### src/rtl/jump_pkg.sv
// jump_pkg: condition codes and flag bit positions shared by the jump resolver
package jump_pkg;
  typedef enum logic [3:0] {
    COND_ALWAYS = 4'd0,
    COND_NEVER  = 4'd1,
    COND_Z      = 4'd2,
    COND_NZ     = 4'd3,
    COND_S      = 4'd4,
    COND_NS     = 4'd5,
    COND_C      = 4'd6,
    COND_NC     = 4'd7,
    COND_V      = 4'd8,
    COND_NV     = 4'd9,
    COND_LT     = 4'd10,
    COND_GE     = 4'd11,
    COND_ULE    = 4'd12,
    COND_UGT    = 4'd13,
    COND_DJNZ   = 4'd14,
    COND_RSVD   = 4'd15
  } cond_e;
  localparam int FLAG_S = 3;
  localparam int FLAG_Z = 2;
  localparam int FLAG_C = 1;
  localparam int FLAG_V = 0;
endpackage

### src/rtl/cond_eval.sv
// cond_eval: maps {S,Z,C,V} flags and a condition code to a taken decision
module cond_eval
  import jump_pkg::*;
(
  input  logic [3:0] i_flags,
  input  logic [3:0] i_cond,
  input  logic       i_djnz_nz,
  output logic       o_taken
);
  logic s, z, c, v;
  always_comb begin
    s = i_flags[FLAG_S];
    z = i_flags[FLAG_Z];
    c = i_flags[FLAG_C];
    v = i_flags[FLAG_V];
    o_taken = 1'b0;
    case (cond_e'(i_cond))
      COND_ALWAYS: o_taken = 1'b1;
      COND_NEVER:  o_taken = 1'b0;
      COND_Z:      o_taken = z;
      COND_NZ:     o_taken = ~z;
      COND_S:      o_taken = s;
      COND_NS:     o_taken = ~s;
      COND_C:      o_taken = c;
      COND_NC:     o_taken = ~c;
      COND_V:      o_taken = v;
      COND_NV:     o_taken = ~v;
      COND_LT:     o_taken = s ^ v;
      COND_GE:     o_taken = ~(s ^ v);
      COND_ULE:    o_taken = ~c | z;
      COND_UGT:    o_taken = c & ~z;
      COND_DJNZ:   o_taken = i_djnz_nz;
      default:     o_taken = 1'b0;
    endcase
  end
endmodule

### src/rtl/jump_resolver.sv
// jump_resolver: ALU flag register, loop counters and a registered jump decision
module jump_resolver
  import jump_pkg::*;
#(
  parameter int DATA_W   = 16,
  parameter int NUM_LOOP = 4,
  parameter int LOOP_W   = 16
) (
  input  logic                        i_clk,
  input  logic                        i_rst,
  input  logic                        i_flag_we,
  input  logic [DATA_W-1:0]           i_result,
  input  logic                        i_carry,
  input  logic                        i_overflow,
  input  logic                        i_req_valid,
  output logic                        o_req_ready,
  input  logic [3:0]                  i_cond,
  input  logic [$clog2(NUM_LOOP)-1:0] i_loop_sel,
  input  logic                        i_loop_load,
  input  logic [LOOP_W-1:0]           i_loop_val,
  output logic                        o_resp_valid,
  input  logic                        i_resp_ready,
  output logic                        o_taken,
  output logic [3:0]                  o_flags
);
  localparam int SEL_W = $clog2(NUM_LOOP);
  logic [3:0]        flags_q, flags_d, new_flags;
  logic [LOOP_W-1:0] cnt_q [NUM_LOOP];
  logic [LOOP_W-1:0] cnt_d [NUM_LOOP];
  logic [LOOP_W-1:0] cnt_dec;
  logic              resp_valid_q, resp_valid_d, taken_q, taken_d;
  logic              accept, djnz, taken_c;
  cond_eval u_cond_eval (
    .i_flags   (flags_d),
    .i_cond    (i_cond),
    .i_djnz_nz (|cnt_dec),
    .o_taken   (taken_c)
  );
  // flags_d doubles as the bypass path: a same-cycle flag write is seen by the decision
  always_comb begin
    new_flags = {i_result[DATA_W-1], ~|i_result, i_carry, i_overflow};
    flags_d = i_flag_we ? new_flags : flags_q;
    o_req_ready = ~resp_valid_q | i_resp_ready;
    accept = i_req_valid & o_req_ready;
    djnz = accept & (i_cond == COND_DJNZ);
    cnt_dec = cnt_q[i_loop_sel] - LOOP_W'(1);
    for (int k = 0; k < NUM_LOOP; k++)
      cnt_d[k] = (i_loop_load && i_loop_sel == SEL_W'(k)) ? i_loop_val :
                 (djnz && i_loop_sel == SEL_W'(k)) ? cnt_dec : cnt_q[k];
    resp_valid_d = accept | (resp_valid_q & ~i_resp_ready);
    taken_d = accept ? taken_c : taken_q;
  end
  always_ff @(posedge i_clk) begin
    if (i_rst) begin
      flags_q <= '0;
      resp_valid_q <= 1'b0;
      taken_q <= 1'b0;
      for (int k = 0; k < NUM_LOOP; k++) cnt_q[k] <= '0;
    end else begin
      flags_q <= flags_d;
      resp_valid_q <= resp_valid_d;
      taken_q <= taken_d;
      for (int k = 0; k < NUM_LOOP; k++) cnt_q[k] <= cnt_d[k];
    end
  end
  assign o_resp_valid = resp_valid_q;
  assign o_taken = taken_q;
  assign o_flags = flags_q;
endmodule

### config.mk
export PLATFORM = asap7
export DESIGN_NAME = jump_resolver
export DESIGN_NICKNAME = d
export VERILOG_FILES = /design/src/rtl/jump_pkg.sv /design/src/rtl/cond_eval.sv /design/src/rtl/jump_resolver.sv
export SDC_FILE = /design/constraint.sdc
export NUM_CORES = 1
export LEC_CHECK = 0
export BUFFER_PORTS_ARGS = -buffer_cell BUFx4_ASAP7_75t_R
export CAP_MARGIN = 20
export CORE_AREA = 2.5 2.5 13.6 12.7
export CORNER = WC
export CTS_CLUSTER_SIZE = 25
export DETAILED_ROUTE_END_ITERATION = 8
export DIE_AREA = 0 0 16.1 15.2
export PLACE_DENSITY = 0.94
export SLEW_MARGIN = 20
export SYNTH_ARGS = -nofsm -noshare
export SYNTH_HDL_FRONTEND = slang
export SYNTH_SLANG_ARGS = --single-unit
### constraint.sdc
# times in ps, capacitances in fF
create_clock -name i_clk -period 1750 [get_ports i_clk]
set_clock_uncertainty 15 [all_clocks]
set_input_delay 87.5 -clock i_clk [delete_from_list [all_inputs] [get_ports i_clk]]
set_output_delay 87.5 -clock i_clk [all_outputs]
set_load 1 [all_outputs]
## After elaboration in Yosys (flattened, before gate mapping)

Memory sizes are Yosys's and may differ from the RTL's.
Index checks and enable logic that the tools add are counted.

| cells by class | value |
|---|---|
| equality and inequality tests | 20 |
| reductions and logical operators | 17 |
| add/sub/neg operators | 1 |
| bitwise operators | 19 |
| multiplexer cells | 17 |

Operators by type and width:

| kind | number |
|---|---|
| 16-bit two-way mux | 12 |
| 16-bit OR reduction | 2 |
| 4-bit == test (second input constant) | 7 |
| 4-bit by 3-bit == test with 1-bit output (second input constant) | 4 |
| 16-bit by 1-bit subtractor with 16-bit output (second input constant) | 1 |
| 1-bit one-hot mux with 14 select lines | 1 |
| 4-bit by 2-bit == test with 1-bit output (second input constant) | 2 |
| 1-bit logical AND | 8 |
| 2-bit inequality test (second input constant) | 4 |
| 2-bit AND reduction | 4 |
| 1-bit inverter | 7 |
| 1-bit bitwise OR | 7 |
| 1-bit bitwise AND | 4 |
| 2-bit == test (second input constant) | 2 |
| 4-bit logical NOT | 1 |
| 4-bit two-way mux | 1 |
| 1-bit two-way mux | 3 |
| 2-bit by 1-bit == test with 1-bit output (second input constant) | 1 |
| 2-bit logical NOT | 1 |
| 1-bit logical NOT | 1 |
| 1-bit bitwise XOR | 1 |

| word-level totals | value |
|---|---|
| bits of input ports | 46 |
| memories kept | 1 |
| output and inout bits | 7 |
| register bits | 6 |
| RAM bits | 64 |
| word-level logic and storage cells | 78 |

Memories:

| memory | depth | bits a word | read ports | clocked after Yosys merged registers in | wr ports | RTL line | source |
|---|---|---|---|---|---|---|---|
| cnt_q | 4 | 16 | 1 | 0 | 4 | jump_resolver.sv:28 | `logic [LOOP_W-1:0] cnt_q [NUM_LOOP];` |

## Logic depth before layout (Yosys ltp)

Gate-level depths: netlist of run 1.

| depth | value |
|---|---|
| depth after elaboration | 8 |
| gate-level depth with buffers | 12 |
| gate-level depth less buffers | 8 |

## By module

Synthesis of run 1 repeated with hierarchy kept, for this count alone.

| unflattened totals | value |
|---|---|
| cell total of the unflattened synthesis | 580 |
| area total of the unflattened synthesis | 66.645 µm² |

Modules (own cells, without submodules):

| module | sequential area each (µm²) | area an instance (µm²) | cells each | instances |
|---|---|---|---|---|
| jump_resolver | 20.412 | 63.671 | 554 | 1 |
| cond_eval | 0.000 | 2.974 | 26 | 1 |

## Worst setup path before layout of run 1

No wires, ideal clock.

| path | value |
|---|---|
| kind | input-to-reg |
| start point | input i_loop_sel[0] |
| end point | register taken_q (netlist: o_taken) |
| buffers on the path | 4 |
| library setup time | 8.2 ps |
| cell stages on the path | 12 |
| path slack | 1,096.7 ps |
| arrival | 630.0 ps |
| data required time | 1,726.8 ps |
| path through | BUFx6f -> BUFx12f -> NAND2x1 -> OA211x2 -> OR4x1 -> OR4x1 -> BUFx6f -> OR5x1 -> XNOR2x1 -> OR5x1 -> AO32x1 -> BUFx3 |

| between the ends | value |
|---|---|
| cells in the longest elaborated chain, start to end | 4 |

Ends and longest elaborated chain:

| item | RTL line | source |
|---|---|---|
| from (decl) | jump_resolver.sv:18 | `input logic [$clog2(NUM_LOOP)-1:0] i_loop_sel,` |
| memory 4 x 16 bit | - |  |
| 16-bit by 1-bit subtractor with 16-bit output | jump_resolver.sv:46 | `cnt_dec = cnt_q[i_loop_sel] - LOOP_W'(1);` |
| 16-bit OR reduction | jump_resolver.sv:36 | `.i_djnz_nz (\|cnt_dec),` |
| 1-bit one-hot mux with 14 select lines | cond_eval.sv:17 | `case (cond_e'(i_cond))` |
| to (signal assigned) | jump_resolver.sv:62 | `taken_q <= taken_d;` |
| to (decl) | jump_resolver.sv:31 | `logic resp_valid_q, resp_valid_d, taken_q, taken_d;` |

No other way between the ends.
A chain may end at the register's enable or synchronous reset.

## Worst setup path after layout of run 1

| path | value |
|---|---|
| start point | input i_loop_sel[1] |
| end point | register taken_q (netlist: o_taken) |

Same word-level chain as after synthesis.

==> impl_metrics.tcl, run 1 <==
set metrics [dict create \
    critical_path_arrival_ps 777 \
    via_per_inst 8.29 \
    pin_count 53 \
    clk_latency_ps 93 \
    setup_viol 0 \
    hold_start "i_rst" \
    synth_most_common_cell "BUFx2" \
    status "finished clean" \
    avgSynthCellArea_sq_um 0.111 \
    std_cell_rows 37 \
    hold_viol_final 0 \
    clkTransAtPathRegs_ps 37 \
    grt_pass1_wl_um 2460 \
    min_path_type "in -> reg" \
    cts-root-buf "BUFx4" \
    num-nets-final 637 \
    syn2layout_area_growth_pct 2.43 \
    hpwl_um 1100 \
    cp_max_fo 22 \
    cts_max_level 3 \
    yosysSeqAreaShare_pct 29.1 \
    wl_m3_um 776 \
    grt_pass1_vias 4910 \
    worstPathRequired_ps 1820 \
    maxCapViolations 0 \
    grt_util_all_layers_pct 7.68 \
    post-route-min-period_ps 706 \
    design_area_sq_um 71.8 \
    tns_ps 0 \
    slew_headroom_pct 22.3 \
    wl_m2_um 530 \
    use_m2_pct 17.3 \
    fillers 549 \
    clk_path_buf_depth 2 \
    cts_resized 0 \
    synth.distinct_cells 30 \
    r2r-start "cnt_q[3][1]" \
    wl_per_cell_um 2.42 \
    power.leakage_nw 855 \
    wl_m4_um 268 \
    m3_usage_pct 15.4 \
    startpoint "i_loop_sel[1]" \
    async_flop_share_pct 0 \
    power.density_mw_per_mm2 1360 \
    gp_congestion 0.574 \
    io_buffers 52 \
    die_x_um 16.1 \
    syn_area_sq_um 70.1 \
    yosysTopAreaCell "DFFHQNx1" \
    drcViolationCount 0 \
    grt_overflow 0 \
    grt_max_degree 71 \
    ant_nets 0 \
    ys_top_cells_by_area "DFFHQNx1 29%, AO32x1 10%, BUFx2 10%" \
    drtIter0Drc 206 \
    gr-usage-m4_pct 2.59 \
    synth_common_cells "96 x BUFx2, 78 x INVx1, 77 x AO21x1" \
    ys_warn_count 1 \
    busiest_layer "M2" \
    ys_ff_latch 70 \
    cts-hold-fix-buffers 0 \
    cts_buffers 9 \
    post_cts.repair.setup_buffers 0 \
    drt_pass1_iterations 4 \
    synth_nets 675 \
    totalWireLength_um 1620 \
    path_class "in -> reg" \
    die_area_sq_um 245 \
    synth_top_cell_area_share_pct 29.1 \
    peakVddDrop_mv 0.746 \
    vias 5552 \
    endpoint_kind "flop" \
    worst_slew_pin_slew_ps 249 \
    diodes 0 \
    yosys_most_used_dff "DFFHQNx1" \
    place_inst 654 \
    place_area_sq_um 69.7 \
    whs_ps 9.62 \
    fmax_mhz 1420 \
    initial_core_util_pct 63.7 \
    fp.coreArea_sq_um 110 \
    fp.dieH_um 15.2 \
    synth_cells 629 \
    fin_util_pct 65.2 \
    cts_tree "done" \
    start_kind "input port" \
    layout-drive-gt1-share_pct 29.2 \
    rsz0062_at_grt "no" \
    cts.sinks 70 \
    fin_cells 670 \
    maxSlewViolCount 0 \
    period_share_pct 40.4 \
]
==> flip-flops by register name, summed over array words and instances (netlist names) <==
signal,count
cnt_q,64
o_flags,4
o_resp_valid,1
o_taken,1
==> power breakdown <==
| group | internal [mW] | switching [mW] |
|---|---|---|
| Clock | 0.0165 | 0.0139 |
| Sequential | 0.0395 | 0.000731 |
| Combinational | 0.0130 | 0.0131 |
| Total | 0.0691 | 0.0277 |
==> worst max-delay path, stage by stage <==
cell and delay (ps):
BUFx4 52, INVx1 81, OA211x2 103, OR4x1 85, OR4x1 109, OR4x1 79
XNOR2x1 48, OR5x1 75, AO32x1 49
==> final timing paths <==
kind | to | slack, ps | cells after the start
hold reg to reg | cnt_q[3][9] | 67 | 1
setup reg to reg | o_taken | 1097 | 8
setup / recovery | o_taken | 1044 | 9
hold / removal | o_resp_valid | 10 | 2
==> through the flow <==
stage                     total power [mW]  setup WS, ps
final                               0.0976          1044
after global placement              0.0676           977
after detailed placement            0.0681           966
after CTS                           0.0969          1060
after floorplan                     0.0649          1097
after global routing                0.0993          1043
==> kinds of logic after synthesis <==
| kind of cell | Yosys count | share of synthesized area [%] |
|---|---|---|
| AO/OA/AOI/OAI | 188 | 28.5 |
| XOR/XNOR | 16 | 3.70 |
| buffers and inverters | 181 | 16.3 |
| flip-flops | 70 | 29.1 |
| AND/OR/NAND/NOR | 174 | 22.4 |
==> final cells by class <==
class	count	area (sq um)	area share, %
Clock buffer	13	1.84	2.56
Clock inverter	3	0.248	0.345
Inverter	78	3.41	4.75
Multi-Input combinational cell	378	38.3	53.3
Sequential cell	70	20.4	28.4
Tap cell	74	2.16	3.01
Timing Repair Buffer	54	5.45	7.60
==> cells in the final DEF (no fill, tap or decap), types with 2 or more instances in the layout <==
master	n
AO21x1	77
OAI21x1	6
OR5x1	6
OR2x2	6
OA211x2	27
OA21x2	4
OAI22x1	2
AND5x1	2
BUFx4	61
NOR2x1	20
INVx3	2
AO211x2	2
AND2x2	50
BUFx10	2
AO32x1	63
BUFx2	3
NAND2x1	43
INVx1	78
AND3x1	26
XNOR2x2	13
DFFHQNx1	70
OR3x1	10
AOI21x1	5
XNOR2x1	2
OR4x1	10
==> layer usage <==
metal,vias to the layer above,part of all wire [%]
M3,599,48
M1,2059,-
M7,-,0
M6,0,0
M5,2,2.8
M4,57,17
M2,2835,33
No activity file was read; power rests on OpenSTA's default activity.
==> inputs of run 2 (changes only) <==
--- a/config.mk
+++ b/config.mk
@@ -5,14 +5,15 @@
 export SDC_FILE = /design/constraint.sdc
 export NUM_CORES = 1
 export LEC_CHECK = 0
+export ABC_AREA = 1
 export BUFFER_PORTS_ARGS = -buffer_cell BUFx4_ASAP7_75t_R
 export CAP_MARGIN = 20
-export CORE_AREA = 2.5 2.5 13.6 12.7
+export CORE_AREA = 2.5 2.5 14.6 13.6
 export CORNER = WC
 export CTS_CLUSTER_SIZE = 25
 export DETAILED_ROUTE_END_ITERATION = 8
-export DIE_AREA = 0 0 16.1 15.2
-export PLACE_DENSITY = 0.94
+export DIE_AREA = 0 0 17.1 16.1
+export PLACE_DENSITY = 0.84
 export SLEW_MARGIN = 20
 export SYNTH_ARGS = -nofsm -noshare
 export SYNTH_HDL_FRONTEND = slang
==> constraint.sdc (replaced) <==
# times in ps, capacitances in fF
create_clock -name i_clk -period 645 [get_ports i_clk]
set_clock_uncertainty 15 [all_clocks]
set_input_delay 32.25 -clock i_clk [delete_from_list [all_inputs] [get_ports i_clk]]
set_output_delay 32.25 -clock i_clk [all_outputs]
set_load 1 [all_outputs]
==> run 2 against run 1 <==
Net effect:
- sequential power rose to 2.9 times the previous value
- cell count rose by 5.8%
- global-route usage fell by 0.53 points
- worst hold slack got worse by 1.1 ps
- utilization fell by 5.3 points
- combinational power rose to 3.7 times the previous value
- register-to-register slack got worse by 990 ps
- synthesized cell count fell by 9.1%
- critical path depth rose by 4
- clock power rose to 3.4 times the previous value
- clock-buffer cell count rose by 2
==> impl_metrics.tcl, run 2 <==
set metrics [dict create \
    grt_pass1_vias 4950 \
    fmax_mhz 1840 \
    regToRegEndpoint "o_taken" \
    place_inst 679 \
    endpoint "o_taken" \
    wl_m4_um 178 \
    cts.sinks 70 \
    avgSynthCellArea_sq_um 0.121 \
    power.leakage_nw 979 \
    initial_core_util_pct 53.1 \
    ys_warn_count 1 \
    grt_util_all_layers_pct 7.15 \
    mostFrequentLayoutCell "AO21x1" \
    grt_max_degree 28 \
    cts_buffers 9 \
    layout_common_cells "112 x AO21x1, 88 x NOR2x1, 75 x OAI21x1" \
    routed.top_layer "M5" \
    drt_pass1_iterations 3 \
    yosysSeqAreaShare_pct 29.6 \
    vias 5193 \
    synth_most_common_cell "AO21x1" \
    maxCapViolations 0 \
    status "finished clean" \
    yosysTopAreaCell "DFFHQNx1" \
    rsz0062_at_grt "no" \
    period_share_pct 84.1 \
    synth_top_cell_area_share_pct 29.6 \
    clk_path_buf_depth 2 \
    drcViolationCount 0 \
    whs_ps 8.48 \
    power.density_mw_per_mm2 4110 \
    fp.coreArea_sq_um 130 \
    setup_viol 0 \
    grt_pass1_wl_um 2540 \
    synth_nets 618 \
    std_cell_rows 40 \
    clk_latency_ps 95 \
    gp_congestion 0.584 \
    fin_cells 709 \
    syn2layout_area_growth_pct 12.9 \
    cp_max_fo 8 \
    diodes 0 \
    fp.dieH_um 16.1 \
    cts_resized 0 \
    num-nets-final 670 \
    async_flop_share_pct 0 \
    path_class "reg -> reg" \
    tns_ps 0 \
    totalWireLength_um 1630 \
    critical_path_arrival_ps 605 \
    synth_common_cells "112 x AO21x1, 88 x NOR2x1, 75 x OAI21x1" \
    worst_slack_ps 103 \
    wl_per_cell_um 2.29 \
    slew_headroom_pct 26.0 \
    via_per_inst 7.32 \
    hpwl_um 1180 \
    layout-drive-gt1-share_pct 22.3 \
    largest_reg_flops 64 \
    cts_max_level 3 \
    die_x_um 17.1 \
    peakVddDrop_mv 1.41 \
    grt_overflow 0 \
    pin_count 53 \
    min_path_type "in -> reg" \
    post-route-min-period_ps 542 \
    worst_slew_pin_slew_ps 237 \
    ant_nets 0 \
    worstPathRequired_ps 707 \
    r2r_cells 13 \
    maxSlewViolCount 0 \
    wl_m3_um 784 \
    fin_util_pct 59.9 \
    wl_m2_um 616 \
    synth_cells 572 \
    ys_top_cells_by_area "DFFHQNx1 30%, AO21x1 14%, OAI21x1 13%" \
    hold_viol_final 0 \
    r2r-start "cnt_q[2][0]" \
    clkTransAtPathRegs_ps 34 \
    cts_tree "done" \
    io_buffers 52 \
    ys_ff_latch 70 \
    drtIter0Drc 139 \
    r2r_slack_ps 103 \
    cts-root-buf "BUFx4" \
    start_kind "flop" \
    yosys_most_used_dff "DFFHQNx1" \
    synth.distinct_cells 36 \
    startpoint "cnt_q[2][0]" \
    dp_slack_ps 49.2 \
    die_area_sq_um 275 \
    top_register "cnt_q" \
    syn_area_sq_um 69.1 \
    endpoint_kind "flop" \
]
==> run 2: cell count changes after synthesis, moves of 9 or more <==
cell / before / now
INVx1: 78 / 53
OA211x2: 27 / 0
XNOR2x2: 13 / 2
NAND2x1: 43 / 27
AND3x1: 26 / 5
OAI21x1: 6 / 75
AO32x1: 63 / 0
AND2x2: 50 / 5
OAI22x1: 2 / 24
AO21x1: 77 / 112
NOR2x1: 20 / 88
BUFx2: 96 / 26
NAND2x2: 0 / 9
==> run 2: timing repair <==
item                                   CTS  global route
setup endpoints to repair                0             0
setup buffers                            0             0
endpoints found under the hold margin   19             0
hold buffers                            14             0
==> run 2: critical path: stages (launching register included) <==
cell and delay (ps):
DFFHQNx1 95, NOR2x1 28, OAI21x1 26, NAND2x2 44
NOR2x2 36, NAND2x2 33, NOR2x2 45, AND2x4 46
NAND2x1 19, AOI21x1 31, NAND3x1 39, OAI21x1 20
AOI21x1 19, BUFx2 28
==> run 2: layout make-up <==
| type | count | area (sq um) |
|---|---|---|
| Clock buffer | 15 | 2.67 |
| Clock inverter | 1 | 0.0729 |
| Fill cell | 638 | 52.1 |
| Inverter | 58 | 2.73 |
| Multi-Input combinational cell | 409 | 42.5 |
| Sequential cell | 70 | 20.4 |
| Tap cell | 80 | 2.33 |
| Timing Repair Buffer | 76 | 7.20 |
==> run 2: metal layers <==
layer  track usage (%)  vias to the layer above
M1                   -                     2027
M2                15.7                     2784
M3                14.2                      344
M4                2.66                       38
M5                2.05                        0
M6                   0                        0
M7                   0                        -
==> run 2: where the power goes <==
group | total, mW | switching [mW] | internal [mW]
Clock | 0.103 | 0.0374 | 0.0660
Combinational | 0.0983 | 0.0597 | 0.0379
Sequential | 0.118 | 0.00588 | 0.112
==> run 2: worst min path at each step <==
stage,from,endpoint,cells past startpoint
6_report,i_resp_ready,o_resp_valid,4
2_1_floorplan,i_req_valid,o_resp_valid,1
3_3_place_gp,i_rst,o_taken,2
4_1_cts,i_resp_ready,o_resp_valid,4
3_5_place_dp,i_rst,o_taken,2
5_1_grt,i_resp_ready,o_resp_valid,4
==> run 2: kinds of logic after synthesis <==
logic type / after synthesis / synth area share [%]
xor gates and xnor gates: 9 / 2.09
AOI/OAI and AO/OA: 231 / 35.7
DFF: 70 / 29.6
buffers and inverters: 93 / 8.85
and+or+nand+nor: 169 / 23.8
==> run 2: stage by stage <==
step	area [sq um]	total power [mW]
detailed placement	74.2	0.218
global placement	74.2	0.216
CTS	77.9	0.320
finish	77.9	0.320
global route	77.9	0.328
floorplan	69.1	0.203
==> inputs of run 3 (changes only) <==
--- a/config.mk
+++ b/config.mk
@@ -8,12 +8,12 @@
 export ABC_AREA = 1
 export BUFFER_PORTS_ARGS = -buffer_cell BUFx4_ASAP7_75t_R
 export CAP_MARGIN = 20
-export CORE_AREA = 2.5 2.5 14.6 13.6
+export CORE_AREA = 2.5 2.5 14 13
 export CORNER = WC
 export CTS_CLUSTER_SIZE = 25
 export DETAILED_ROUTE_END_ITERATION = 8
-export DIE_AREA = 0 0 17.1 16.1
-export PLACE_DENSITY = 0.84
+export DIE_AREA = 0 0 16.5 15.5
+export PLACE_DENSITY = 0.88
 export SLEW_MARGIN = 20
 export SYNTH_ARGS = -nofsm -noshare
 export SYNTH_HDL_FRONTEND = slang
==> constraint.sdc (replaced) <==
# times in ps, capacitances in fF
create_clock -name i_clk -period 530 [get_ports i_clk]
set_clock_uncertainty 15 [all_clocks]
set_input_delay 26.5 -clock i_clk [delete_from_list [all_inputs] [get_ports i_clk]]
set_output_delay 26.5 -clock i_clk [all_outputs]
set_load 1 [all_outputs]
==> run 3 against run 2 <==
Net effect:
- cell area up 2.1%
- sequential power up 22%
- highest routed layer unchanged
- sequential share of layout area down 0.54 points
- combinational power up 25%
- critical path depth unchanged
- first-iteration DRC count down 29%
- flip-flop and latch count unchanged
- die area down 7.1%
- total power up 17%
- clock power about the same
- clock-buffer cell count up 1
- worst hold slack worse by 3.7 ps
- critical endpoint unchanged
==> impl_metrics.tcl, run 3 (synthesis results as in run 2) <==
set metrics [dict create \
    fmax_mhz 1940 \
    slew_headroom_pct 44.0 \
    clk_path_buf_depth 2 \
    critical_path_arrival_ps 575 \
    endpoint "o_taken" \
    power.leakage_nw 1010 \
    clkTransAtPathRegs_ps 35 \
    cts_tree "done" \
    crit_cells 13 \
    die_area_sq_um 256 \
    hold_viol_final 0 \
    min_path_type "in -> reg" \
    tns_ps 0 \
    totalWireLength_um 1600 \
    io_buffers 52 \
    fp.dieH_um 15.5 \
    rsz0062_at_grt "no" \
    peakVddDrop_mv 1.69 \
    start_kind "flop" \
    grt_pass1_vias 5081 \
    pin_count 53 \
    worst_slew_pin_slew_ps 179 \
    period_share_pct 97.1 \
    die_x_um 16.5 \
    endpoint_kind "flop" \
    initial_core_util_pct 58.8 \
    maxSlewViolCount 0 \
    syn2layout_area_growth_pct 15.3 \
    post-route-min-period_ps 514 \
    r2r_cells 13 \
    r2r_slack_ps 16 \
    slowest_delay_ps 97 \
    regToRegEndpoint "o_taken" \
    fin_util_pct 67.8 \
    hpwl_um 1210 \
    grt_overflow 0 \
    crit_family "simple AND/OR/NAND/NOR gates" \
    cp_max_fo 6 \
    startpoint "cnt_q[3][1]" \
    cts.sinks 70 \
    design_area_sq_um 79.6 \
    gp_congestion 0.627 \
    grt_max_degree 28 \
    top_register "cnt_q" \
    drtIter0Drc 99 \
    cp_slowest_cell "DFFHQNx1" \
    place_area_sq_um 76.2 \
    path_class "reg -> reg" \
    layout-drive-gt1-share_pct 25.5 \
    fp.coreArea_sq_um 117 \
    status "finished clean" \
    hold_start "i_carry" \
    grt_util_all_layers_pct 7.76 \
    layout_common_cells "112 x AO21x1, 88 x NOR2x1, 75 x OAI21x1" \
    worstPathRequired_ps 591 \
    critPathBufInv 1 \
    vias 5249 \
    largest_reg_flops 64 \
    cts_max_level 3 \
    cts-root-buf "BUFx4" \
    drcViolationCount 0 \
    num-nets-final 697 \
    crit_chain "NOR2x1, OAI21x1, NAND2x1, NOR2x2, NAND2x2, NOR2x2, AND2x4, NAND2x1, AOI21x1, NAND3x1, OAI21x1, AOI21x1, BUFx2" \
    grt_pass1_wl_um 2570 \
    mostFrequentLayoutCell "AO21x1" \
    drt_pass1_iterations 4 \
    clk_latency_ps 94 \
    maxCapViolations 0 \
    std_cell_rows 38 \
    ant_nets 0 \
    diodes 0 \
    via_per_inst 7.17 \
    setup_viol 0 \
    r2r-start "cnt_q[3][1]" \
    power.density_mw_per_mm2 4690 \
    wl_per_cell_um 2.19 \
    cts_buffers 9 \
]
[run 3: changes by cell type in the layout (fill, tap and decap cells not counted)]
cell    delta
BUFx24     -2
BUFx3      -1
BUFx6f     +5
BUFx10     +2
BUFx2     +26
INVx3      -1
BUFx5      -1
BUFx4f     -1
[run 3: cell type report]
class | count | area (sq um)
Inverter | 58 | 2.73
Tap cell | 76 | 2.22
Clock buffer | 16 | 2.23
Multi-Input combinational cell | 409 | 42.5
Fill cell | 559 | 37.9
Sequential cell | 70 | 20.4
Timing Repair Buffer | 103 | 9.48
[run 3: timing repair]
item,in CTS,in global routing
resized for setup,0,0
hold buffers,14,0
hold endpoints to repair,25,0
endpoints found under the setup margin,0,1
setup buffers,0,2
[run 3: layer usage]
layer  up-vias  routed length (um)  GRT usage [%]
M1        2081                   -              -
M2        2797                 550           17.4
M3         341                 797           15.8
M4          30                 220           2.51
M5           0                  33           1.77
M6           0                   0              0
M7           -                   0              0
[run 3: through the flow]
step	hold slack (ps)	setup WS (ps)	cells	power, mW
after floorplan	29.0	20.6	572	0.247
after global placement	49.5	10.8	700	0.267
after detailed placement	50.4	3.01	700	0.269
after CTS	2.44	17.7	730	0.372
after global routing	1.05	0.827	732	0.384
final	4.78	15.6	732	0.373
[run 3: worst min-delay path by stage]
stage / end / slack [ps] / depth (start not counted)
4_1_cts: o_resp_valid / 2 / 4
5_1_grt: o_flags[1] / 1 / 3
3_5_place_dp: o_taken / 50 / 2
2_1_floorplan: o_resp_valid / 29 / 1
6_report: o_flags[1] / 5 / 3
3_3_place_gp: o_taken / 49 / 2
[run 3: power breakdown]
group          internal [mW]  leakage, nW  switching (mW)
Sequential             0.137          184         0.00723
Combinational         0.0490          788          0.0733
Clock                 0.0626         41.3          0.0435
[run 3: worst register-to-register path, stage delays in order, from the launching register on]
cell and delay (ps):
DFFHQNx1 97, NOR2x1 26, OAI21x1 20, NAND2x1 33
NOR2x2 32, NAND2x2 32, NOR2x2 38, AND2x4 43
NAND2x1 19, AOI21x1 32, NAND3x1 42, OAI21x1 21
AOI21x1 19, BUFx2 28
